This run uses the ASAP7 PDK with modified .lib files. The gates' delay, capacitance and power values were changed, so the results differ from those of the original ASAP7. The other PDK files (.lef, .gds, wire RC) are unchanged.

--- src/rtl/bresenham_pkg.sv ---
// Shared widths, state encoding and helpers for the Bresenham line stepper.
package bresenham_pkg;

  localparam int X_W_DEF = 5;  // x offset width (signed)
  localparam int Y_W_DEF = 4;  // y offset width (signed)
  localparam int ERR_W   = 8;  // decision-variable width (signed)

  typedef enum logic [1:0] {
    IDLE  = 2'd0,
    SETUP = 2'd1,
    STEP  = 2'd2
  } state_e;

  // Doubling of a signed decision term; kept in one place so every err
  // update uses the same width.
  function automatic logic signed [ERR_W-1:0] twice(input logic signed [ERR_W-1:0] v);
    return v <<< 1;
  endfunction

endpackage

--- src/rtl/bresenham_stepper_octant_select.sv ---
// Octant normalisation: magnitudes, flip flags, and major/minor axis pick.
module octant_select
  import bresenham_pkg::*;
#(
  parameter int X_W   = X_W_DEF,
  parameter int Y_W   = Y_W_DEF,
  parameter int MAG_W = 6
) (
  input  logic signed [X_W-1:0]   dx,
  input  logic signed [Y_W-1:0]   dy,
  output logic                    flip_x,
  output logic                    flip_y,
  output logic                    flip_identity,
  output logic        [MAG_W-1:0] major,
  output logic        [MAG_W-1:0] minor
);

  logic signed [MAG_W-1:0] dx_e, dy_e;
  logic        [MAG_W-1:0] ax, ay;

  // Sign-extend one bit wider than the inputs so |-16| and |-8| fit, then
  // swap axes when y dominates (a tie stays on the x-major side).
  always_comb begin
    dx_e          = MAG_W'(dx);
    dy_e          = MAG_W'(dy);
    flip_x        = dx[X_W-1];
    flip_y        = dy[Y_W-1];
    ax            = flip_x ? MAG_W'(-dx_e) : MAG_W'(dx_e);
    ay            = flip_y ? MAG_W'(-dy_e) : MAG_W'(dy_e);
    flip_identity = (ay > ax);
    major         = flip_identity ? ay : ax;
    minor         = flip_identity ? ax : ay;
  end

endmodule

--- src/rtl/bresenham_stepper.sv ---
// First-octant Bresenham line walker with valid/ready request and point ports.
module bresenham_stepper
  import bresenham_pkg::*;
#(
  parameter int X_W = X_W_DEF,
  parameter int Y_W = Y_W_DEF
) (
  input  logic                  clk,
  input  logic                  rst_n,
  input  logic                  start_valid,
  output logic                  start_ready,
  input  logic signed [X_W-1:0] dx,
  input  logic signed [Y_W-1:0] dy,
  output logic                  point_valid,
  input  logic                  point_ready,
  output logic        [X_W-1:0] x_in,
  output logic        [Y_W-1:0] y_in,
  output logic                  flip_x,
  output logic                  flip_y,
  output logic                  flip_identity,
  output logic                  point_last
);

  // One extra bit over the wider axis holds the magnitude of the most
  // negative offset without wrapping.
  localparam int MAG_W = ((X_W > Y_W) ? X_W : Y_W) + 1;

  state_e                   state_q, state_d;
  logic                     alive_q, alive_d;
  logic signed [X_W-1:0]    dx_q, dx_d;
  logic signed [Y_W-1:0]    dy_q, dy_d;
  logic                     fx_q, fx_d, fy_q, fy_d, fi_q, fi_d;
  logic        [MAG_W-1:0]  major_q, major_d, minor_q, minor_d;
  logic        [MAG_W-1:0]  x_q, x_d, y_q, y_d;
  logic signed [ERR_W-1:0]  err_q, err_d;

  logic                     oct_fx, oct_fy, oct_fi;
  logic        [MAG_W-1:0]  oct_major, oct_minor;
  logic signed [ERR_W-1:0]  major_e, minor_e, oct_major_e, oct_minor_e;
  logic                     at_last;

  octant_select #(.X_W(X_W), .Y_W(Y_W), .MAG_W(MAG_W)) u_oct (
    .dx            (dx_q),
    .dy            (dy_q),
    .flip_x        (oct_fx),
    .flip_y        (oct_fy),
    .flip_identity (oct_fi),
    .major         (oct_major),
    .minor         (oct_minor)
  );

  assign at_last     = (x_q == major_q);
  assign major_e     = {{(ERR_W-MAG_W){1'b0}}, major_q};
  assign minor_e     = {{(ERR_W-MAG_W){1'b0}}, minor_q};
  assign oct_major_e = {{(ERR_W-MAG_W){1'b0}}, oct_major};
  assign oct_minor_e = {{(ERR_W-MAG_W){1'b0}}, oct_minor};

  // State and datapath registers; synchronous reset abandons any line.
  always_ff @(posedge clk) begin
    if (!rst_n) begin
      state_q <= IDLE;
      alive_q <= 1'b0;
      dx_q    <= '0;
      dy_q    <= '0;
      fx_q    <= 1'b0;
      fy_q    <= 1'b0;
      fi_q    <= 1'b0;
      major_q <= '0;
      minor_q <= '0;
      x_q     <= '0;
      y_q     <= '0;
      err_q   <= '0;
    end else begin
      state_q <= state_d;
      alive_q <= alive_d;
      dx_q    <= dx_d;
      dy_q    <= dy_d;
      fx_q    <= fx_d;
      fy_q    <= fy_d;
      fi_q    <= fi_d;
      major_q <= major_d;
      minor_q <= minor_d;
      x_q     <= x_d;
      y_q     <= y_d;
      err_q   <= err_d;
    end
  end

  // Next state: accept in IDLE, one setup cycle, walk until last handshake.
  always_comb begin
    state_d = state_q;
    case (state_q)
      IDLE:    if (start_valid && start_ready) state_d = SETUP;
      SETUP:   state_d = STEP;
      STEP:    if (point_ready && at_last) state_d = IDLE;
      default: state_d = IDLE;
    endcase
  end

  // Datapath: latch request, derive octant, then advance x and the error term.
  always_comb begin
    alive_d = 1'b1;
    dx_d    = dx_q;
    dy_d    = dy_q;
    fx_d    = fx_q;
    fy_d    = fy_q;
    fi_d    = fi_q;
    major_d = major_q;
    minor_d = minor_q;
    x_d     = x_q;
    y_d     = y_q;
    err_d   = err_q;
    case (state_q)
      IDLE: begin
        if (start_valid && start_ready) begin
          dx_d = dx;
          dy_d = dy;
        end
      end
      SETUP: begin
        fx_d    = oct_fx;
        fy_d    = oct_fy;
        fi_d    = oct_fi;
        major_d = oct_major;
        minor_d = oct_minor;
        x_d     = '0;
        y_d     = '0;
        err_d   = twice(oct_minor_e) - oct_major_e;
      end
      STEP: begin
        if (point_ready && !at_last) begin
          x_d = x_q + MAG_W'(1);
          if (err_q > 0) begin
            y_d   = y_q + MAG_W'(1);
            err_d = err_q + twice(minor_e - major_e);
          end else begin
            err_d = err_q + twice(minor_e);
          end
        end
      end
      default: ;
    endcase
  end

  // Outputs: flags hold between lines; last is qualified by STEP so an idle
  // x==major match never shows up.
  always_comb begin
    start_ready   = alive_q && (state_q == IDLE);
    point_valid   = (state_q == STEP);
    point_last    = (state_q == STEP) && at_last;
    x_in          = x_q[X_W-1:0];
    y_in          = y_q[Y_W-1:0];
    flip_x        = fx_q;
    flip_y        = fy_q;
    flip_identity = fi_q;
  end

endmodule
--- config.mk ---
export PLATFORM = asap7
export DESIGN_NAME = bresenham_stepper
export DESIGN_NICKNAME = d
export VERILOG_FILES = /design/src/rtl/bresenham_pkg.sv /design/src/rtl/bresenham_stepper_octant_select.sv /design/src/rtl/bresenham_stepper.sv
export SDC_FILE = /design/constraint.sdc
export NUM_CORES = 1
export LEC_CHECK = 0
export ABC_CLOCK_PERIOD_IN_PS = 440
export BUFFER_PORTS_ARGS = -buffer_cell BUFx3_ASAP7_75t_R
export CORE_ASPECT_RATIO = 1.75
export CORE_UTILIZATION = 55
export CORNER = TC
export CTS_CLUSTER_SIZE = 10
export DETAILED_ROUTE_END_ITERATION = 6
export HOLD_SLACK_MARGIN = 2.0
export PLACE_DENSITY = 0.79
export SYNTH_ARGS = -nofsm -noshare
export SYNTH_HDL_FRONTEND = slang
export SYNTH_SLANG_ARGS = --single-unit
export TC_NLDM_LIB_FILES = /design/modified/asap7sc7p5t_AO_RVT_TT_nldm_211120.lib /design/modified/asap7sc7p5t_INVBUF_RVT_TT_nldm_220122.lib /design/modified/asap7sc7p5t_OA_RVT_TT_nldm_211120.lib /design/modified/asap7sc7p5t_SIMPLE_RVT_TT_nldm_211120.lib /design/modified/asap7sc7p5t_SEQ_RVT_TT_nldm_220123.lib
--- constraint.sdc ---
# times in ps, capacitances in fF
create_clock -name clk -period 440 [get_ports clk]
set_input_delay 88 -clock clk [delete_from_list [all_inputs] [get_ports clk]]
set_output_delay 88 -clock clk [all_outputs]
set_load 1 [all_outputs]
--- asap7_excerpts/config.mk ---
# Some lines of asap7/config.mk
# The design's config.mk overrides what is set with ?=.
export DONT_USE_CELLS          = *x1p*_ASAP7* *xp*_ASAP7*
export DONT_USE_CELLS          += SDF* ICG*
export PLACE_DENSITY ?= 0.60
export MIN_ROUTING_LAYER       ?= M2
export MIN_CLK_ROUTING_LAYER   ?= M4
export MAX_ROUTING_LAYER       ?= M7
--- asap7_excerpts/tech.lef ---
# Some lines of asap7/lef/asap7_tech_1x_201209.lef
LAYER M1
  TYPE ROUTING ;
  DIRECTION VERTICAL ;
  PITCH 0.036 ;
  WIDTH 0.018 ;
END M1
LAYER M2
  TYPE ROUTING ;
  DIRECTION HORIZONTAL ;
  WIDTH 0.018 ;
  PITCH 0.045 0.036 ;
END M2
LAYER M3
  TYPE ROUTING ;
  DIRECTION VERTICAL ;
  PITCH 0.036 ;
  WIDTH 0.018 ;
END M3
LAYER M4
  TYPE ROUTING ;
  DIRECTION HORIZONTAL ;
  PITCH 0.048 ;
  WIDTH 0.024 ;
END M4
LAYER M5
  TYPE ROUTING ;
  DIRECTION VERTICAL ;
  PITCH 0.048 ;
  WIDTH 0.024 ;
END M5
LAYER M6
  TYPE ROUTING ;
  DIRECTION HORIZONTAL ;
  PITCH 0.064 ;
  WIDTH 0.032 ;
END M6
LAYER M7
  TYPE ROUTING ;
  DIRECTION VERTICAL ;
  PITCH 0.064 ;
  WIDTH 0.032 ;
  TYPE ROUTING ;
  DIRECTION VERTICAL ;
END M7
# Some lines of asap7/lef/asap7sc7p5t_28_R_1x_220121a.lef
SITE asap7sc7p5t
  CLASS CORE ;
  SIZE 0.054 BY 0.270 ;
END asap7sc7p5t
--- asap7_excerpts/setRC.tcl ---
# Some lines of asap7/setRC.tcl
# Resistance in kohm and capacitance in fF, per um of wire. Final timing uses extracted values instead.
set_layer_rc -layer M2 -resistance 4.62311E-02 -capacitance 1.84542E-01
set_layer_rc -layer M3 -resistance 3.63251E-02 -capacitance 1.53955E-01
set_layer_rc -layer M4 -resistance 2.03083E-02 -capacitance 1.89434E-01
set_layer_rc -layer M5 -resistance 1.93005E-02 -capacitance 1.71593E-01
set_layer_rc -layer M6 -resistance 1.18619E-02 -capacitance 1.76146E-01
set_layer_rc -layer M7 -resistance 1.25311E-02 -capacitance 1.47030E-01
set_wire_rc -signal -resistance 3.23151E-02 -capacitance 1.73323E-01
set_wire_rc -clock -resistance 5.13971E-02 -capacitance 1.44549E-01
--- asap7_excerpts/modified/cells.lib ---
/* modified .lib (not the original values) */
/* An excerpt, not the whole library; the values are the modified ones that the flow read. Cells:
   for some kinds of gate, the type with the most instances after synthesis (run 1). Some cells of
   the worst setup path after layout (run 1) are included. Delay tables are given for some arcs of
   that path, cut to the rows and columns near its slews and loads. Of an arc's conditions, only
   those that set its delay on the path are kept. Further tables are examples, with their first few
   index points only. Units and nominal conditions, the same in each file, are given once. Other
   cells, attributes and tables are omitted. */
/* /design/modified/asap7sc7p5t_AO_RVT_TT_nldm_211120.lib (modified) */
library (asap7sc7p5t_AO_RVT_TT_nldm_211120) {
  delay_model : table_lookup;
  capacitive_load_unit (1,ff);
  leakage_power_unit : "1pW";
  time_unit : "1ps";
  voltage_unit : "1V";
  input_threshold_pct_fall : 50;
  input_threshold_pct_rise : 50;
  nom_voltage : 0.7;
  output_threshold_pct_fall : 50;
  output_threshold_pct_rise : 50;
  slew_lower_threshold_pct_fall : 10;
  slew_lower_threshold_pct_rise : 10;
  slew_upper_threshold_pct_fall : 90;
  slew_upper_threshold_pct_rise : 90;
  lu_table_template (delay_template_7x7_x1) {
    variable_1 : input_net_transition;
    variable_2 : total_output_net_capacitance;
  }
  power_lut_template (power_template_7x7_x1) {
    variable_1 : input_transition_time;
    variable_2 : total_output_net_capacitance;
  }
  cell (AO21x1_ASAP7_75t_R) {
    area : 0.08748;
    leakage_power () {
      value : 74.0131;
    }
    pin (Y) {
      direction : output;
      function : "(A1 * A2) + (B)";
      max_capacitance : 46.08;
      timing () {
        related_pin : "A2";
        timing_sense : positive_unate;
        timing_type : combinational;
        cell_rise (delay_template_7x7_x1) {
          index_1 ("5, 10");
          index_2 ("0.72, 1.44");
          values ( \
            "17.9801, 21.5125", \
            "19.6122, 23.1375" \
          );
        }
      }
      internal_power () {
        related_pin : "B";
        when : "(!A1 * !A2)";
        rise_power (power_template_7x7_x1) {
          index_1 ("5, 10, 20");
          index_2 ("0.72, 1.44, 2.88");
          values ( \
            "0.0697397, 0.0725369, 0.074827", \
            "0.0668693, 0.0695085, 0.0718828", \
            "0.0640568, 0.0662812, 0.0692774" \
          );
        }
      }
    }
    pin (A1) {
      direction : input;
      capacitance : 0.394778;
    }
    pin (A2) {
      direction : input;
      capacitance : 0.404714;
    }
    pin (B) {
      direction : input;
      capacitance : 0.405223;
    }
  }
}
/* /design/modified/asap7sc7p5t_INVBUF_RVT_TT_nldm_220122.lib (modified) */
library (asap7sc7p5t_INVBUF_RVT_TT_nldm_211120) {
  lu_table_template (delay_template_7x7_x1) {
    variable_1 : input_net_transition;
    variable_2 : total_output_net_capacitance;
  }
  cell (BUFx2_ASAP7_75t_R) {
    area : 0.0729;
    leakage_power () {
      value : 87.3126;
    }
    pin (Y) {
      direction : output;
      function : "A";
      max_capacitance : 92.16;
      timing () {
        related_pin : "A";
        timing_sense : positive_unate;
        timing_type : combinational;
        cell_rise (delay_template_7x7_x1) {
          index_1 ("5, 10");
          index_2 ("1.44, 2.88");
          values ( \
            "17.1391, 20.4947", \
            "18.9382, 22.2233" \
          );
        }
      }
    }
    pin (A) {
      direction : input;
      capacitance : 0.475508;
    }
  }
  cell (INVx1_ASAP7_75t_R) {
    area : 0.04374;
    leakage_power () {
      value : 35.2996;
    }
    pin (Y) {
      direction : output;
      function : "!A";
      max_capacitance : 46.08;
    }
    pin (A) {
      direction : input;
      capacitance : 0.51454;
    }
  }
  cell (INVx2_ASAP7_75t_R) {
    area : 0.05832;
    pin (Y) {
      direction : output;
      function : "!A";
      max_capacitance : 92.16;
      timing () {
        related_pin : "A";
        timing_sense : negative_unate;
        timing_type : combinational;
        cell_fall (delay_template_7x7_x1) {
          index_1 ("20, 40");
          index_2 ("1.44, 2.88");
          values ( \
            "12.3777, 16.7408", \
            "16.2537, 22.2844" \
          );
        }
      }
    }
    pin (A) {
      direction : input;
      capacitance : 0.990032;
    }
  }
}
/* /design/modified/asap7sc7p5t_OA_RVT_TT_nldm_211120.lib (modified) */
library (asap7sc7p5t_OA_RVT_TT_nldm_211120) {
  lu_table_template (delay_template_7x7_x1) {
    variable_1 : input_net_transition;
    variable_2 : total_output_net_capacitance;
  }
  power_lut_template (power_template_7x7_x1) {
    variable_1 : input_transition_time;
    variable_2 : total_output_net_capacitance;
  }
  cell (OA21x2_ASAP7_75t_R) {
    area : 0.10206;
    leakage_power () {
      value : 122.697;
    }
    pin (Y) {
      direction : output;
      function : "(A1 * B) + (A2 * B)";
      max_capacitance : 92.16;
      internal_power () {
        related_pin : "B";
        when : "(!A1 * A2)";
        rise_power (power_template_7x7_x1) {
          index_1 ("5, 10");
          index_2 ("1.44, 2.88");
          values ( \
            "0.180214, 0.188922", \
            "0.176372, 0.184818" \
          );
        }
      }
    }
    pin (A1) {
      direction : input;
      capacitance : 0.443747;
    }
    pin (A2) {
      direction : input;
      capacitance : 0.467913;
    }
    pin (B) {
      direction : input;
      capacitance : 0.458123;
    }
  }
  cell (OA22x2_ASAP7_75t_R) {
    area : 0.1458;
    pin (Y) {
      direction : output;
      function : "(A1 * B1) + (A1 * B2) + (A2 * B1) + (A2 * B2)";
      max_capacitance : 92.16;
      timing () {
        related_pin : "B1";
        timing_sense : positive_unate;
        timing_type : combinational;
        when : "(A1 * !A2 * !B2)";
        cell_fall (delay_template_7x7_x1) {
          index_1 ("5, 10, 20, 40");
          index_2 ("1.44, 2.88");
          values ( \
            "23.4512, 26.7678", \
            "24.6566, 27.972", \
            "26.9936, 30.304", \
            "31.4798, 34.8052" \
          );
        }
      }
    }
    pin (A1) {
      direction : input;
      capacitance : 0.437788;
    }
    pin (A2) {
      direction : input;
      capacitance : 0.46869;
    }
    pin (B1) {
      direction : input;
      capacitance : 0.400122;
    }
    pin (B2) {
      direction : input;
      capacitance : 0.443727;
    }
  }
}
/* /design/modified/asap7sc7p5t_SIMPLE_RVT_TT_nldm_211120.lib (modified) */
library (asap7sc7p5t_SIMPLE_RVT_TT_nldm_211120) {
  lu_table_template (delay_template_7x7_x1) {
    variable_1 : input_net_transition;
    variable_2 : total_output_net_capacitance;
  }
  cell (AND2x2_ASAP7_75t_R) {
    area : 0.08748;
    leakage_power () {
      value : 91.3695;
    }
    pin (Y) {
      direction : output;
      function : "(A * B)";
      max_capacitance : 92.16;
      timing () {
        related_pin : "A";
        timing_sense : positive_unate;
        timing_type : combinational;
        cell_rise (delay_template_7x7_x1) {
          index_1 ("5, 10, 20");
          index_2 ("1.44, 2.88");
          values ( \
            "23.1535, 27.423", \
            "24.5967, 28.8534", \
            "27.3474, 31.5967" \
          );
        }
      }
    }
    pin (A) {
      direction : input;
      capacitance : 0.434993;
    }
    pin (B) {
      direction : input;
      capacitance : 0.47369;
    }
  }
  cell (FAx1_ASAP7_75t_R) {
    area : 0.20412;
    leakage_power () {
      value : 188.848;
    }
    pin (CON) {
      direction : output;
      function : "(!A * !B) + (!A * !CI) + (!B * !CI)";
      max_capacitance : 46.08;
      timing () {
        related_pin : "B";
        timing_sense : negative_unate;
        timing_type : combinational;
        when : "(!A * CI)";
        cell_rise (delay_template_7x7_x1) {
          index_1 ("10, 20");
          index_2 ("0.72, 1.44, 2.88");
          values ( \
            "24.6762, 31.2081, 43.9993", \
            "28.1917, 34.7852, 47.5839" \
          );
        }
      }
    }
    pin (SN) {
      direction : output;
      function : "(A * B * !CI) + (A * !B * CI) + (!A * B * CI) + (!A * !B * !CI)";
      max_capacitance : 46.08;
    }
    pin (A) {
      direction : input;
      capacitance : 1.51638;
    }
    pin (B) {
      direction : input;
      capacitance : 1.65727;
    }
    pin (CI) {
      direction : input;
      capacitance : 1.2404;
    }
  }
  cell (NAND2x1_ASAP7_75t_R) {
    area : 0.08748;
    leakage_power () {
      value : 58.3907;
    }
    pin (Y) {
      direction : output;
      function : "(!A) + (!B)";
      max_capacitance : 46.08;
      timing () {
        related_pin : "B";
        timing_sense : negative_unate;
        timing_type : combinational;
        cell_rise (delay_template_7x7_x1) {
          index_1 ("40, 80, 160");
          index_2 ("0.72, 1.44");
          values ( \
            "14.5762, 18.4601", \
            "19.8052, 25.1711", \
            "27.4669, 34.6789" \
          );
        }
      }
    }
    pin (A) {
      direction : input;
      capacitance : 0.970379;
    }
    pin (B) {
      direction : input;
      capacitance : 0.970524;
    }
  }
  cell (NOR2x1_ASAP7_75t_R) {
    area : 0.08748;
    leakage_power () {
      value : 82.0628;
    }
    pin (Y) {
      direction : output;
      function : "(!A * !B)";
      max_capacitance : 46.08;
      timing () {
        related_pin : "A";
        timing_sense : negative_unate;
        timing_type : combinational;
        cell_rise (delay_template_7x7_x1) {
          index_1 ("5, 10, 20");
          index_2 ("0.72, 1.44, 2.88");
          values ( \
            "11.3003, 14.7164, 21.4461", \
            "13.1311, 16.5741, 23.3388", \
            "16.0377, 19.869, 26.6699" \
          );
        }
      }
    }
    pin (A) {
      direction : input;
      capacitance : 0.650884;
    }
    pin (B) {
      direction : input;
      capacitance : 0.661167;
    }
  }
  cell (OR3x1_ASAP7_75t_R) {
    area : 0.08748;
    leakage_power () {
      value : 63.2234;
    }
    pin (Y) {
      direction : output;
      function : "(A) + (B) + (C)";
      max_capacitance : 46.08;
      timing () {
        related_pin : "A";
        timing_sense : positive_unate;
        timing_type : combinational;
        cell_rise (delay_template_7x7_x1) {
          index_1 ("5, 10, 20");
          index_2 ("0.72, 1.44");
          values ( \
            "17.5622, 21.6018", \
            "19.7741, 23.8061", \
            "23.5691, 27.6108" \
          );
        }
      }
    }
    pin (A) {
      direction : input;
      capacitance : 0.567849;
    }
    pin (B) {
      direction : input;
      capacitance : 0.53094;
    }
    pin (C) {
      direction : input;
      capacitance : 0.531214;
    }
  }
  cell (XNOR2x2_ASAP7_75t_R) {
    area : 0.16038;
    leakage_power () {
      value : 132.461;
    }
    pin (Y) {
      direction : output;
      function : "(A * B) + (!A * !B)";
      max_capacitance : 92.16;
      timing () {
        related_pin : "B";
        timing_sense : negative_unate;
        timing_type : combinational;
        when : "!A";
        cell_fall (delay_template_7x7_x1) {
          index_1 ("20, 40, 80");
          index_2 ("1.44, 2.88");
          values ( \
            "37.8558, 41.4642", \
            "41.7402, 45.3438", \
            "47.3132, 50.8908" \
          );
        }
      }
    }
    pin (A) {
      direction : input;
      capacitance : 0.797577;
    }
    pin (B) {
      direction : input;
      capacitance : 0.771085;
    }
  }
}
/* /design/modified/asap7sc7p5t_SEQ_RVT_TT_nldm_220123.lib (modified) */
library (asap7sc7p5t_SEQ_RVT_TT_nldm_220123) {
  lu_table_template (delay_template_7x7) {
    variable_1 : input_net_transition;
    variable_2 : total_output_net_capacitance;
  }
  power_lut_template (passive_power_template_7x1) {
    variable_1 : input_transition_time;
  }
  cell (DFFHQNx1_ASAP7_75t_R) {
    area : 0.2916;
    leakage_power () {
      value : 130.95;
    }
    pin (QN) {
      direction : output;
      function : "IQN";
      max_capacitance : 46.08;
      timing () {
        related_pin : "CLK";
        timing_sense : non_unate;
        timing_type : rising_edge;
        cell_rise (delay_template_7x7) {
          index_1 ("20, 40");
          index_2 ("0.72, 1.44, 2.88");
          values ( \
            "75.7296, 82.8541, 94.4424", \
            "83.6148, 90.7425, 102.339" \
          );
        }
      }
    }
    pin (CLK) {
      direction : input;
      capacitance : 0.446252;
      internal_power () {
        when : "(!D * !QN)";
        fall_power (passive_power_template_7x1) {
          index_1 ("5, 10");
          values ( \
            "0.533668, 0.530477" \
          );
        }
      }
    }
    pin (D) {
      direction : input;
      capacitance : 0.525293;
    }
    ff (IQN,IQNN) {
      clocked_on : "CLK";
      next_state : "!D";
    }
  }
}
The following results are with the modified .lib, not the original.
-- Word-level counts from Yosys, hierarchy flattened
Index checks and enable logic that the tools add are counted.
- output and inout bits: 15
- word-level logic and storage cells: 57
- register bits after elaboration: 47
- input bits: 13
- equal/unequal tests: 7
- reductions and logical operators: 12
- order comparisons: 2
- add/sub/neg operators: 8
- muxes and demuxes: 16
- operators by type and width (cell ; count):
    $mux W6 ; 7
    $pmux W6 S2 ; 2
    $add A8 B8 Y8 ; 2
    $mux W8 ; 2
    $pmux W8 S2 ; 1
    $add A6 B1 Y6 const B ; 2
    $gt A8 B1 Y1 const B ; 1
    $sub A7 B6 Y8 ; 1
    $sub A6 B6 Y7 ; 1
    $eq A6 B6 Y1 ; 1
    $gt A6 B6 Y1 ; 1
    $ne A2 B1 Y1 const B ; 3
    $neg A4 Y6 ; 1
    $neg A5 Y6 ; 1
    $pmux W2 S3 ; 1
    $reduce_and A2 Y1 ; 3
    $logic_and A1 B1 Y1 ; 5
    $mux W2 ; 2
    $reduce_and A3 Y1 ; 1
    $eq A2 B1 Y1 const B ; 1
    $eq A2 B2 Y1 const B ; 1
    $logic_not A2 Y1 ; 1
    $ne A2 B2 Y1 const B ; 1
    $reduce_bool A2 Y1 ; 1
    other kinds (2) ; 2

-- Logic depth before layout (Yosys ltp)
Gate-level depths: netlist (run 1).
- depth after elaboration: 6
- depth in mapped cells: 15
- depth with buffers taken out: 15

-- Hierarchy
A second synthesis (run 1) with hierarchy kept.
- cells, all modules: 405
- area total of the unflattened synthesis: 47.691 um^2
- by module, submodules not included (module ; seq. area each (um^2) ; area each (um^2) ; cells an instance ; times used):
    bresenham_stepper ; 13.122 ; 41.801 ; 348 ; 1
    octant_select ; 0.000 ; 5.890 ; 57 ; 1

-- Least setup slack after synthesis (run 1)
OpenSTA, ideal clock, no wires.
- path type: register to register
- start point: register err_q[6]
- end point: register err_q[6]
- setup slack: -45.7 ps
- required time: 417.1 ps
- arrival: 462.8 ps
- clock period less this slack: 485.7 ps
- library setup time: 22.9 ps
- buffers on the path: 0
- cell stages (with the launch flop): 15
- cells stage by stage: DFFHQNx1 AND4x1 AOI21x1 NAND2x1 XNOR2x2 NOR2x1 MAJx2 MAJx2 FAx1 INVx1 FAx1 XNOR2x2 XNOR2x2 AO21x1 OA21x2
- longest elaborated chain between the ends: 4
- elaborated cells between the ends (all ways): 6
- those cells by class: add/sub: 2; order compare: 1; mux: 3
- ends and longest elaborated chain (item ; RTL line ; text):
    from (decl) ; bresenham_stepper.sv:35 ; logic signed [ERR_W-1:0] err_q, err_d;
    from (signal assigned) ; bresenham_stepper.sv:85 ; err_q <= err_d;
    $add A8 B8 Y8, or another cell as far along ; bresenham_stepper.sv:137 ; err_d = err_q + twice(minor_e);
    $mux W8 * ; bresenham_stepper.sv:133 ; if (err_q > 0) begin
    $mux W8 * ; bresenham_stepper.sv:131 ; if (point_ready && !at_last) begin
    $pmux W8 S2 * ; bresenham_stepper.sv:113 ; case (state_q)
Mark *: on every way between the ends. The rest lies on a longest branch, timed or not. The select of a mux whose other input is x is not followed.
A chain may end at the register's enable or synchronous reset.

-- Final worst setup path (run 1)
- start point: register major_q[0]
- end point: register err_q[6]
- longest elaborated chain between the ends: 5
- elaborated cells between the ends (all ways): 10
- those cells by class: add/sub: 2; eq/ne: 2; mux: 3; reduce/logical: 3
- ends and longest elaborated chain (item ; RTL line ; text):
    from (decl) ; bresenham_stepper.sv:33 ; logic [MAG_W-1:0] major_q, major_d, minor_q, minor_d;
    from (signal assigned) ; bresenham_stepper.sv:81 ; major_q <= major_d;
    $sub A6 B6 Y7 or $eq A6 B6 Y1 (tied branches) ; bresenham_stepper.sv:135, bresenham_stepper.sv:52 ;
    $add A8 B8 Y8 or $logic_not A1 Y1 (tied branches) ; bresenham_stepper.sv:135, bresenham_stepper.sv:131 ;
    $mux W8 or $logic_and A1 B1 Y1 (tied branches) ; bresenham_stepper.sv:133, bresenham_stepper.sv:131 ;
    $mux W8 or $ne A2 B1 Y1 (tied branches) ; n/a ;
    $pmux W8 S2 or $reduce_and A2 Y1 (tied branches) ; n/a ;
Parallel ways exist; a longest one is shown, timed or not. The select of a mux whose other input is x is not followed.

-- Use of the excerpt's cells after synthesis (run 1)
- cells by type (cell ; count ; area (um^2)):
    DFFHQNx1 ; 42 ; 12.247
    INVx1 ; 38 ; 1.662
    BUFx2 ; 37 ; 2.697
    AO21x1 ; 35 ; 3.062
    OA21x2 ; 28 ; 2.858
    NAND2x1 ; 23 ; 2.012
    XNOR2x2 ; 17 ; 2.726
    AND2x2 ; 16 ; 1.400
    OR3x1 ; 8 ; 0.700
    FAx1 ; 6 ; 1.225
    NOR2x1 ; 5 ; 0.437
    INVx2 ; 5 ; 0.292
    OA22x2 ; 1 ; 0.146
    other types (27) ; 112 ; 13.720
    total ; 373 ; 45.183

-- Slew, load and delay along the final worst setup path (run 1)
Extracted parasitics: loads include the wires, and delays are computed at the effective capacitance, not at the whole load.
- path type: register to register
- launch clock arrival: 57.4 ps
- arc by arc (cell ; timing arc ; transitions ; input wire delay (ps) ; slew at the input (ps) ; fanout ; load (fF) ; arc delay (ps) ; arrival at the output (ps)):
    DFFHQNx1 ; CLK -> QN ; rise -> rise ; 0.0 ; 26.3 ; 2 ; 1.60 ; 86.6 ; 144.1
    INVx2 ; A -> Y ; rise -> fall ; 0.1 ; 38.1 ; 3 ; 2.07 ; 18.4 ; 162.5
    OA211x2 ; B -> Y ; fall -> fall ; 0.1 ; 20.7 ; 2 ; 0.97 ; 35.2 ; 197.8
    OA22x2 ; B1 -> Y ; fall -> fall ; 0.1 ; 12.3 ; 1 ; 1.44 ; 25.1 ; 223.0
    FAx1 ; CI -> SN ; fall -> fall ; 0.2 ; 10.8 ; 1 ; 1.12 ; 51.3 ; 274.5
    NAND2x1 ; B -> Y ; fall -> rise ; 0.1 ; 42.7 ; 1 ; 0.58 ; 14.1 ; 288.7
    AO21x1 ; B -> Y ; rise -> rise ; 0.0 ; 14.7 ; 2 ; 0.89 ; 18.9 ; 307.6
    OA21x2 ; B -> Y ; rise -> rise ; 0.1 ; 13.1 ; 2 ; 2.14 ; 22.8 ; 330.5
    INVx3 ; A -> Y ; rise -> fall ; 0.2 ; 13.8 ; 1 ; 1.75 ; 9.8 ; 340.5
    FAx1 ; B -> CON ; fall -> rise ; 0.1 ; 10.0 ; 1 ; 0.70 ; 24.5 ; 365.1
    INVx1 ; A -> Y ; rise -> fall ; 0.0 ; 41.0 ; 1 ; 1.63 ; 24.3 ; 389.4
    FAx1 ; A -> CON ; fall -> rise ; 0.1 ; 27.2 ; 1 ; 0.93 ; 30.7 ; 420.3
    XNOR2x2 ; B -> Y ; rise -> fall ; 0.1 ; 45.7 ; 1 ; 0.76 ; 40.8 ; 461.2
    XNOR2x2 ; B -> Y ; fall -> rise ; 0.1 ; 9.5 ; 1 ; 0.44 ; 27.0 ; 488.3
    AO21x1 ; A2 -> Y ; rise -> rise ; 0.0 ; 8.2 ; 1 ; 0.62 ; 18.5 ; 506.8
    OA21x2 ; A2 -> Y ; rise -> rise ; 0.1 ; 11.5 ; 1 ; 0.63 ; 18.3 ; 525.1
- arrival: 525.2 ps
- required time: 483.9 ps
- setup slack: -41.3 ps

The following results are with the modified .lib, not the original.
==> reports/metrics.cfg, run 1 <==
[outcome]
status=finished with violations
violations=setup timing

[floorplanning]
initial_core_util_pct=55.9
die_width_um=8.85
dieArea_sq_um=124
pin_count=28
core_sq_um=80.8
die_h_um=14.0
num_rows=44

[logic_synthesis]
synth.area.top_cells=DFFHQNx1 (27%), AO21x1 (6.8%), OA21x2 (6.3%)
avgSynthCellArea_sq_um=0.121
netlist_instances=373
synth.cell_area_sq_um=45.2
synth_top_area_share_pct=27.1
yosysTopAreaCell=DFFHQNx1
ys_ff_latch=42
yosysWarnings=1
async_flop_share_pct=0
syn-num-nets=392
synth_cell_types=40
synth-seq-area-share_pct=27.1
yosys_most_used_dff=DFFHQNx1

[global_route]
grt_pass1_vias=3344
grt_usage_pct=9.28
grt_pass1_wl_mm=1.44
grt_start_max_net_pins=36
overflow=0

[detailed_routing]
drt-vias-per-instance=6.58
drt_wl_total_um=893
wire_per_inst_um=1.74
drc_errors=0
dr_total_vias=3374
antenna_left=0
dr.first_iter.drc_count=57
first_pass_iters=4

[cts]
cts.sinks=42
cts_tree=done
cts_max_level=2
cts_buffers=5
clk_path_buf_depth=2
clock_latency_ps=58
clk_pin_slew_ps=26
cts_hold_buf=0
clock-root-buffer=BUFx4

[critical_path]
setup.reg_to_reg.worst_slack_ps=-41
cpPeakStageDelay_ps=87
cp_common_cell=FAx1
path_max_fanout=3
crit_slowest_cell=DFFHQNx1
required_ps=484
arrival_ps=525
cp_num_buf_inv=3
crit_path_cell_trace=INVx2, OA211x2, OA22x2, FAx1, NAND2x1, AO21x1, OA21x2, INVx3, FAx1, INVx1, FAx1, XNOR2x2, XNOR2x2, AO21x1, OA21x2
crit_path_start_kind=flop
crit_family=compound AO/OA/AOI/OAI gates
end_kind=flop
critical_path_class=reg2reg

[power]
max-vdd-ir-drop_mv=2.40
p_int_w=0.000244
power.density_nw_per_um2=6390
share_seq_of_total_power_pct=33.7
switching_share_pct=28.4
switching_power_w=0.0000968
leakage_nw=34.9
power_frac_clock_pct=29.6
comb_power_share_pct=36.7
power.total_w=0.000341

[sta]
slew_headroom_pct=73.6
min_period_ps=481
timing.fmax_ghz=2.08
worst_pin_slew_ps=84.4
rsz0062_at_grt=yes
setup_slack_ps=-41.3
period_share_pct=109
skew_ps=3.32
hold_viol=0
whs_ps=44.2
tns_ps=-41.8
maxSlewViolCount=0
setup_viol=2

[cells_and_area]
nFillCells=417
layout_commonest_cell=BUFx3
syn2layout_area_growth_pct=18.1
stdcell_area_sq_um=53.4
nets=443
diodes=0
layout_common_cells=BUFx3 (88), DFFHQNx1 (42), INVx1 (35), AO21x1 (35), OA21x2 (28)
drive_above_1_share_pct=51.3

[flow_run]
cap_violations=0

[placed_design]
dp_hpwl_um=716
pre_cts_slack_ps=-48.0
numPortBuffers=27
place.gp.congestion=0.571
dpl-instance-area_sq_um=51.1

[worst_hold_path]
hold_class=in2reg

[sequential cells by signal, summed over array words and instances (netlist names)]
| signal | count |
|---|---|
| y_q | 4 |
| major_q | 5 |
| state_q | 2 |
| err_q | 8 |
| dx_q | 5 |
| minor_q | 4 |
| flip_y | 1 |
| x_q | 6 |
| alive_q | 1 |
| dy_q | 4 |
| flip_x | 1 |
| flip_identity | 1 |
[power by group through the flow]
stage / sequential (W) / combinational, W / clock [W]
finish: 0.000115 / 0.000125 / 0.000101
global route: 0.000115 / 0.000131 / 0.000104
CTS: 0.000115 / 0.000121 / 0.000101
detailed placement: 0.000119 / 0.000119 / 0
global placement: 0.000119 / 0.000117 / 0
floorplan: 0.000120 / 0.0000965 / 0
[layout make-up]
cell class                      instances  area (sq um)  area share, %
Clock inverter                          1        0.0875          0.164
Tap cell                               88          2.57           4.81
Inverter                               44          2.10           3.93
Clock buffer                            7          1.02           1.91
Sequential cell                        42          12.2           23.0
Multi-Input combinational cell        242          27.5           51.5
Timing Repair Buffer                   89          7.84           14.7
[synth_stat cells, types with 6 or more instances]
| library cell | instances |
|---|---|
| INVx1 | 38 |
| AO21x1 | 35 |
| OR3x1 | 8 |
| OA21x2 | 28 |
| BUFx2 | 37 |
| DFFHQNx1 | 42 |
| FAx1 | 6 |
| AOI21x1 | 11 |
| XNOR2x2 | 17 |
| OAI21x1 | 10 |
| OA211x2 | 24 |
| NAND2x1 | 23 |
| AND3x1 | 14 |
| AND2x2 | 16 |
| OR2x2 | 6 |
[per-stage QoR]
stage / cells / utilization [%]
finish: 513 / 66.0
CTS: 506 / 65.2
floorplan: 373 / -
global placement: 494 / 63.3
detailed placement: 494 / 63.3
global route: 513 / 66.0
[final timing paths]
path / end / start / cells after the start
worst max register to register: err_q[6]$_SDFFE_PN0P_ / major_q[0]$_SDFFE_PN0P_ / 15
worst min-delay path: state_q[0]$_SDFFE_PN0P_ / start_valid / 2
worst min register to register: x_q[5]$_SDFFE_PN0P_ / x_q[5]$_SDFFE_PN0P_ / 2
worst max-delay path: err_q[6]$_SDFFE_PN0P_ / major_q[0]$_SDFFE_PN0P_ / 15
[metal layers]
metal / track usage (%) / wire length, um / up-vias
M1: - / - / 1353
M5: 4.63 / 50 / 0
M6: 0 / 0 / 0
M7: 0 / 0 / -
M3: 23.0 / 532 / 154
M4: 2.16 / 57 / 46
M2: 14.4 / 251 / 1821
[timing repair]
item,CTS,global route
hold endpoints to repair,0,0
pin swaps,5,9
endpoints found under the setup margin,3,5
setup buffers,4,7
gates resized for setup,2,3
[cell families after synthesis]
group	synth area share [%]
flip-flops	27.1
AO/OA/AOI/OAI	32.9
XOR/XNOR	7.13
adder cells (fa/ha/maj)	3.58
buffers and inverters	12.4
AND/OR/NAND/NOR	16.9
Power figures use the tool's default switching activity.
==> inputs of run 2 (changes only) <==
==> constraint.sdc (replaced) <==
# times in ps, capacitances in fF
create_clock -name clk -period 440 [get_ports clk]
set_input_delay 132 -clock clk [delete_from_list [all_inputs] [get_ports clk]]
set_output_delay 132 -clock clk [all_outputs]
set_load 1 [all_outputs]
The following results are with the modified .lib, not the original.
==> reports/metrics.cfg, run 2 (synthesis gave the netlist of run 1 again) <==
[outcome]
status=finished with violations
violations=setup timing

[critical_path]
end_kind=flop
cp_common_cell=FAx1
crit_slowest_cell=DFFHQNx1
path_max_fanout=3
arrival_ps=518
critical_path_class=reg2reg
crit_path_start_kind=flop
crit_family=compound AO/OA/AOI/OAI gates
cpPeakStageDelay_ps=87
cp_num_buf_inv=3
crit_path_cell_trace=INVx2, OA211x2, OA22x2, FAx1, NAND2x1, AO21x1, OA21x2, INVx3, FAx1, INVx1, FAx1, XNOR2x2, XNOR2x2, AO21x1, OA21x2
required_ps=483

[floorplanning]
num_rows=44
pin_count=28
die_h_um=14.0
core_sq_um=80.8
dieArea_sq_um=124
die_width_um=8.85
initial_core_util_pct=55.9

[sta]
tns_ps=-35.1
worst_pin_slew_ps=81.9
setup_viol=1
slew_headroom_pct=74.4
timing.fmax_ghz=2.10
rsz0062_at_grt=yes
maxSlewViolCount=0
hold_viol=0
period_share_pct=108
min_period_ps=475
whs_ps=87.3
setup_slack_ps=-35.1
skew_ps=4.05

[detailed_routing]
drt-vias-per-instance=6.57
drc_errors=0
drt_wl_total_um=884
first_pass_iters=4
dr_total_vias=3312
wire_per_inst_um=1.75
antenna_left=0
dr.first_iter.drc_count=37

[cts]
cts_buffers=5
cts_max_level=2
cts_tree=done
clk_pin_slew_ps=26
clock-root-buffer=BUFx4
clk_path_buf_depth=2
cts_hold_buf=0
cts.sinks=42
clock_latency_ps=58

[placed_design]
dp_hpwl_um=697
place.gp.congestion=0.559
numPortBuffers=27

[worst_hold_path]
hold_class=in2reg

[cells_and_area]
largest_reg_flops=8
layout_commonest_cell=BUFx3
diodes=0
syn2layout_area_growth_pct=16.7
largest_register=err_q
drive_above_1_share_pct=50.7
nets=434
layout_common_cells=BUFx3 (77), DFFHQNx1 (42), INVx1 (35)
fin_util_pct=65.2
top_regs=err_q x8, x_q x6

[flow_run]
cap_violations=0

[power]
power.total_w=0.000339
leakage_nw=34.1
max-vdd-ir-drop_mv=2.83
power.density_nw_per_um2=6430

[global_route]
grt_pass1_vias=3316
grt_start_max_net_pins=36
grt_pass1_wl_mm=1.43
grt_usage_pct=9.11
overflow=0

-- run 2: cell types whose count changed in the layout (fill, tap and decap cells not counted), sizes merged --
cell  previous run  this run
BUF             96        86
INV             45        46
-- run 2: power breakdown --
group / internal (W) / switching [W]
Clock: 0.0000602 / 0.0000397
Combinational: 0.0000698 / 0.0000541
Sequential: 0.000112 / 0.00000386
-- run 2: what timing repair did --
action,in CTS,in global routing
pin swaps,4,9
resized for setup,2,3
endpoints found under the setup margin,3,4
setup buffers,5,6
-- run 2: worst paths after layout --
check	from	cells past startpoint	slack, ps	end
worst max-delay path	major_q[0]$_SDFFE_PN0P_	15	-35	err_q[6]$_SDFFE_PN0P_
worst min-delay path	start_valid	2	87	state_q[0]$_SDFFE_PN0P_
worst max register to register	major_q[0]$_SDFFE_PN0P_	15	-35	err_q[6]$_SDFFE_PN0P_
worst min register to register	flip_y$_SDFFE_PN0P_	2	93	flip_y$_SDFFE_PN0P_
-- run 2: cell type report --
| type | count | area (sq um) |
|---|---|---|
| Fill cell | 419 | 28.1 |
| Multi-Input combinational cell | 242 | 27.5 |
| Sequential cell | 42 | 12.2 |
| Timing Repair Buffer | 80 | 7.17 |
| Tap cell | 88 | 2.57 |
| Inverter | 44 | 2.10 |
| Clock buffer | 6 | 0.948 |
| Clock inverter | 2 | 0.190 |
-- run 2: metrics by stage --
stage / std cells / cell area [sq um] / setup WS [ps]
2_1_floorplan: 373 / 45.5 / -40.9
3_3_place_gp: 485 / 50.5 / -29.2
3_5_place_dp: 485 / 50.5 / -37.8
4_1_cts: 498 / 52.1 / -35.8
5_1_grt: 504 / 52.7 / -54.0
6_report: 504 / 52.7 / -35.1
-- run 2: routing by layer --
| metal | vias to the layer above | global-route usage (%) | routed length [um] |
|---|---|---|---|
| M6 | 0 | 0 | 0 |
| M1 | 1336 | - | - |
| M7 | - | 0 | 0 |
| M2 | 1824 | 14.6 | 266 |
| M5 | 0 | 3.17 | 27 |
| M3 | 123 | 23.2 | 543 |
| M4 | 29 | 2.16 | 47 |
==> inputs of run 3 (changes only) <==
--- a/config.mk
+++ b/config.mk
@@ -16,5 +16,7 @@
 export PLACE_DENSITY = 0.79
 export SYNTH_ARGS = -nofsm -noshare
 export SYNTH_HDL_FRONTEND = slang
+export SYNTH_HIERARCHICAL = 1
+export SYNTH_MINIMUM_KEEP_SIZE = 0
 export SYNTH_SLANG_ARGS = --single-unit
 export TC_NLDM_LIB_FILES = /design/modified/asap7sc7p5t_AO_RVT_TT_nldm_211120.lib /design/modified/asap7sc7p5t_INVBUF_RVT_TT_nldm_220122.lib /design/modified/asap7sc7p5t_OA_RVT_TT_nldm_211120.lib /design/modified/asap7sc7p5t_SIMPLE_RVT_TT_nldm_211120.lib /design/modified/asap7sc7p5t_SEQ_RVT_TT_nldm_220123.lib
The following results are with the modified .lib, not the original.
==> reports/metrics.cfg, run 3 <==
[cts]
cts_hold_buf=0
clk_path_buf_depth=2
cts_buffers=5
cts_max_level=2
cts.sinks=45
clock-root-buffer=BUFx4
cts_tree=done
clk_pin_slew_ps=28
clock_latency_ps=58

[detailed_routing]
m2Wirelength_um=272
wl_m3_um=549
dr_total_vias=3413
drt-vias-per-instance=6.22
dr.first_iter.drc_count=73
drt_wl_total_um=885
antenna_left=0
first_pass_iters=4
drc_errors=0
m4_length_um=43
wire_per_inst_um=1.61

[critical_path]
critical_path_class=reg2reg
crit_path_start_kind=flop
arrival_ps=636
crit_path_cell_trace=INVx2, BUFx3, NAND2x1, AO21x1, AO21x1, AOI221x1, BUFx6f, NOR2x2, AO21x1, INVx3, FAx1, FAx1, INVx1, FAx1, INVx1, FAx1, FAx1, AO21x1, AND3x1, AO21x1, OA21x2
required_ps=485
cpPeakStageDelay_ps=81
crit_slowest_cell=DFFHQNx1
path_max_fanout=7
end_kind=flop

[placed_design]
dp_hpwl_um=707
pre_cts_slack_ps=-158
dpl-instance-area_sq_um=53.9
place.gp.congestion=0.563
numPortBuffers=27
placed_cells=529

[logic_synthesis]
yosys_most_used_dff=DFFHQNx1
ys_ff_latch=45
yosysTopAreaCell=DFFHQNx1
synth-seq-area-share_pct=27.5
yosysWarnings=33
async_flop_share_pct=0
synthTopCellsByCount=INVx1 (58), BUFx2 (50), DFFHQNx1 (45)
synth.cell_area_sq_um=47.7
avgSynthCellArea_sq_um=0.118
synth_cell_types=38
synth_top_area_share_pct=27.5
synth.area.top_cells=DFFHQNx1 (28%), BUFx2 (7.6%), OA211x2 (7.1%)
yosysMostFrequentCell=INVx1
netlist_instances=405

[cells_and_area]
layout_commonest_cell=BUFx3
seqCellArea_sq_um=13.1
stdcell_area_sq_um=56.2
layout_common_cells=BUFx3 (96), INVx1 (51), DFFHQNx1 (45)
syn2layout_area_growth_pct=17.8
nFillCells=426
largest_reg_flops=8
diodes=0
nets=477
largest_register=err_q
drive_above_1_share_pct=50.8
multi_input_area_sq_um=28.0
stdcell_count=549

[sta]
slew_headroom_pct=69.7
hold_viol=0
worst_pin_slew_ps=96.9
setup_slack_ps=-151
maxSlewViolCount=0
rsz0062_at_grt=yes
whs_ps=90.8
skew_ps=4.19
timing.fmax_ghz=1.69
period_share_pct=134
min_period_ps=591
setup_viol=7

[outcome]
status=finished with violations
violations=setup timing

[power]
max-vdd-ir-drop_mv=1.87
leakage_nw=37.4
power.total_w=0.000356
power.density_nw_per_um2=6330

[flow_run]
cap_violations=0

[floorplanning]
dieArea_sq_um=129
pin_count=28
core_sq_um=84.6
initial_core_util_pct=56.3
die_h_um=14.3
die_width_um=9.04
num_rows=45

[global_route]
overflow=0
grt_pass1_wl_mm=1.44
grt_start_max_net_pins=47
grt_usage_pct=8.80
grt_pass1_vias=3258

[worst_hold_path]
hold_class=reg2reg

run 3: final cells by class:
type	instances	area share, %
clock buffer	6	1.04
clock inverter	2	0.363
inverter	59	4.83
multi-input combinational	245	49.8
sequential	45	23.4
tap	90	4.67
tie	3	0.234
timing repair buffer	99	15.7
run 3: what timing repair did:
item	CTS	global route
pin swaps	9	15
setup endpoints to repair	8	12
setup buffers	3	10
gates resized for setup	9	3
run 3: where the power goes:
part	internal [W]	switching (W)	total (W)
combinational	0.0000935	0.0000628	0.000156
sequential	0.000120	0.00000333	0.000123
clock	0.0000335	0.0000427	0.0000762
run 3: per-layer routing:
| layer | track usage, % | part of all wire [%] | up-vias |
|---|---|---|---|
| M4 | 2.11 | 4.9 | 20 |
| M3 | 21.8 | 62 | 110 |
| M1 | - | - | 1407 |
| M7 | 0 | 0 | - |
| M6 | 0 | 0 | 0 |
| M5 | 2.45 | 2.1 | 0 |
| M2 | 15.2 | 31 | 1876 |
run 3: metrics by stage:
step                      utilization [%]  setup TNS (ps)
after floorplan                         -            -657
after global placement               63.7            -670
after detailed placement             63.7            -702
after CTS                            65.4            -611
after global routing                 66.4            -760
final                                66.4            -634
run 3: cells by family after synthesis:
family	count (synthesis)	share of synthesized area, %
compound gates	103	23.8
fa+ha+maj	15	5.07
xor+xnor	31	10.5
simple gates	96	18.7
buf+inv	114	14.3
flops	45	27.5
other cells	1	0.0917
run 3: worst max-delay path: cells and delay by family (launching register included):
kind / cells / cell delay, ps
and+or+nand+nor: 3 / 50
AOI/OAI and AO/OA: 7 / 162
buffers and inverters: 6 / 136
adders and majority gates: 5 / 149
DFF: 1 / 81
run 3: final timing paths:
kind	cells past startpoint	end	slack, ps	start
max	21	err_q[7]$_SDFFE_PN0P_	-151	dy_q[1]$_SDFFE_PN0P_
min	2	y_q[1]$_SDFFE_PN0P_	91	y_q[1]$_SDFFE_PN0P_
max reg2reg	21	err_q[7]$_SDFFE_PN0P_	-151	dy_q[1]$_SDFFE_PN0P_
min reg2reg	2	y_q[1]$_SDFFE_PN0P_	91	y_q[1]$_SDFFE_PN0P_
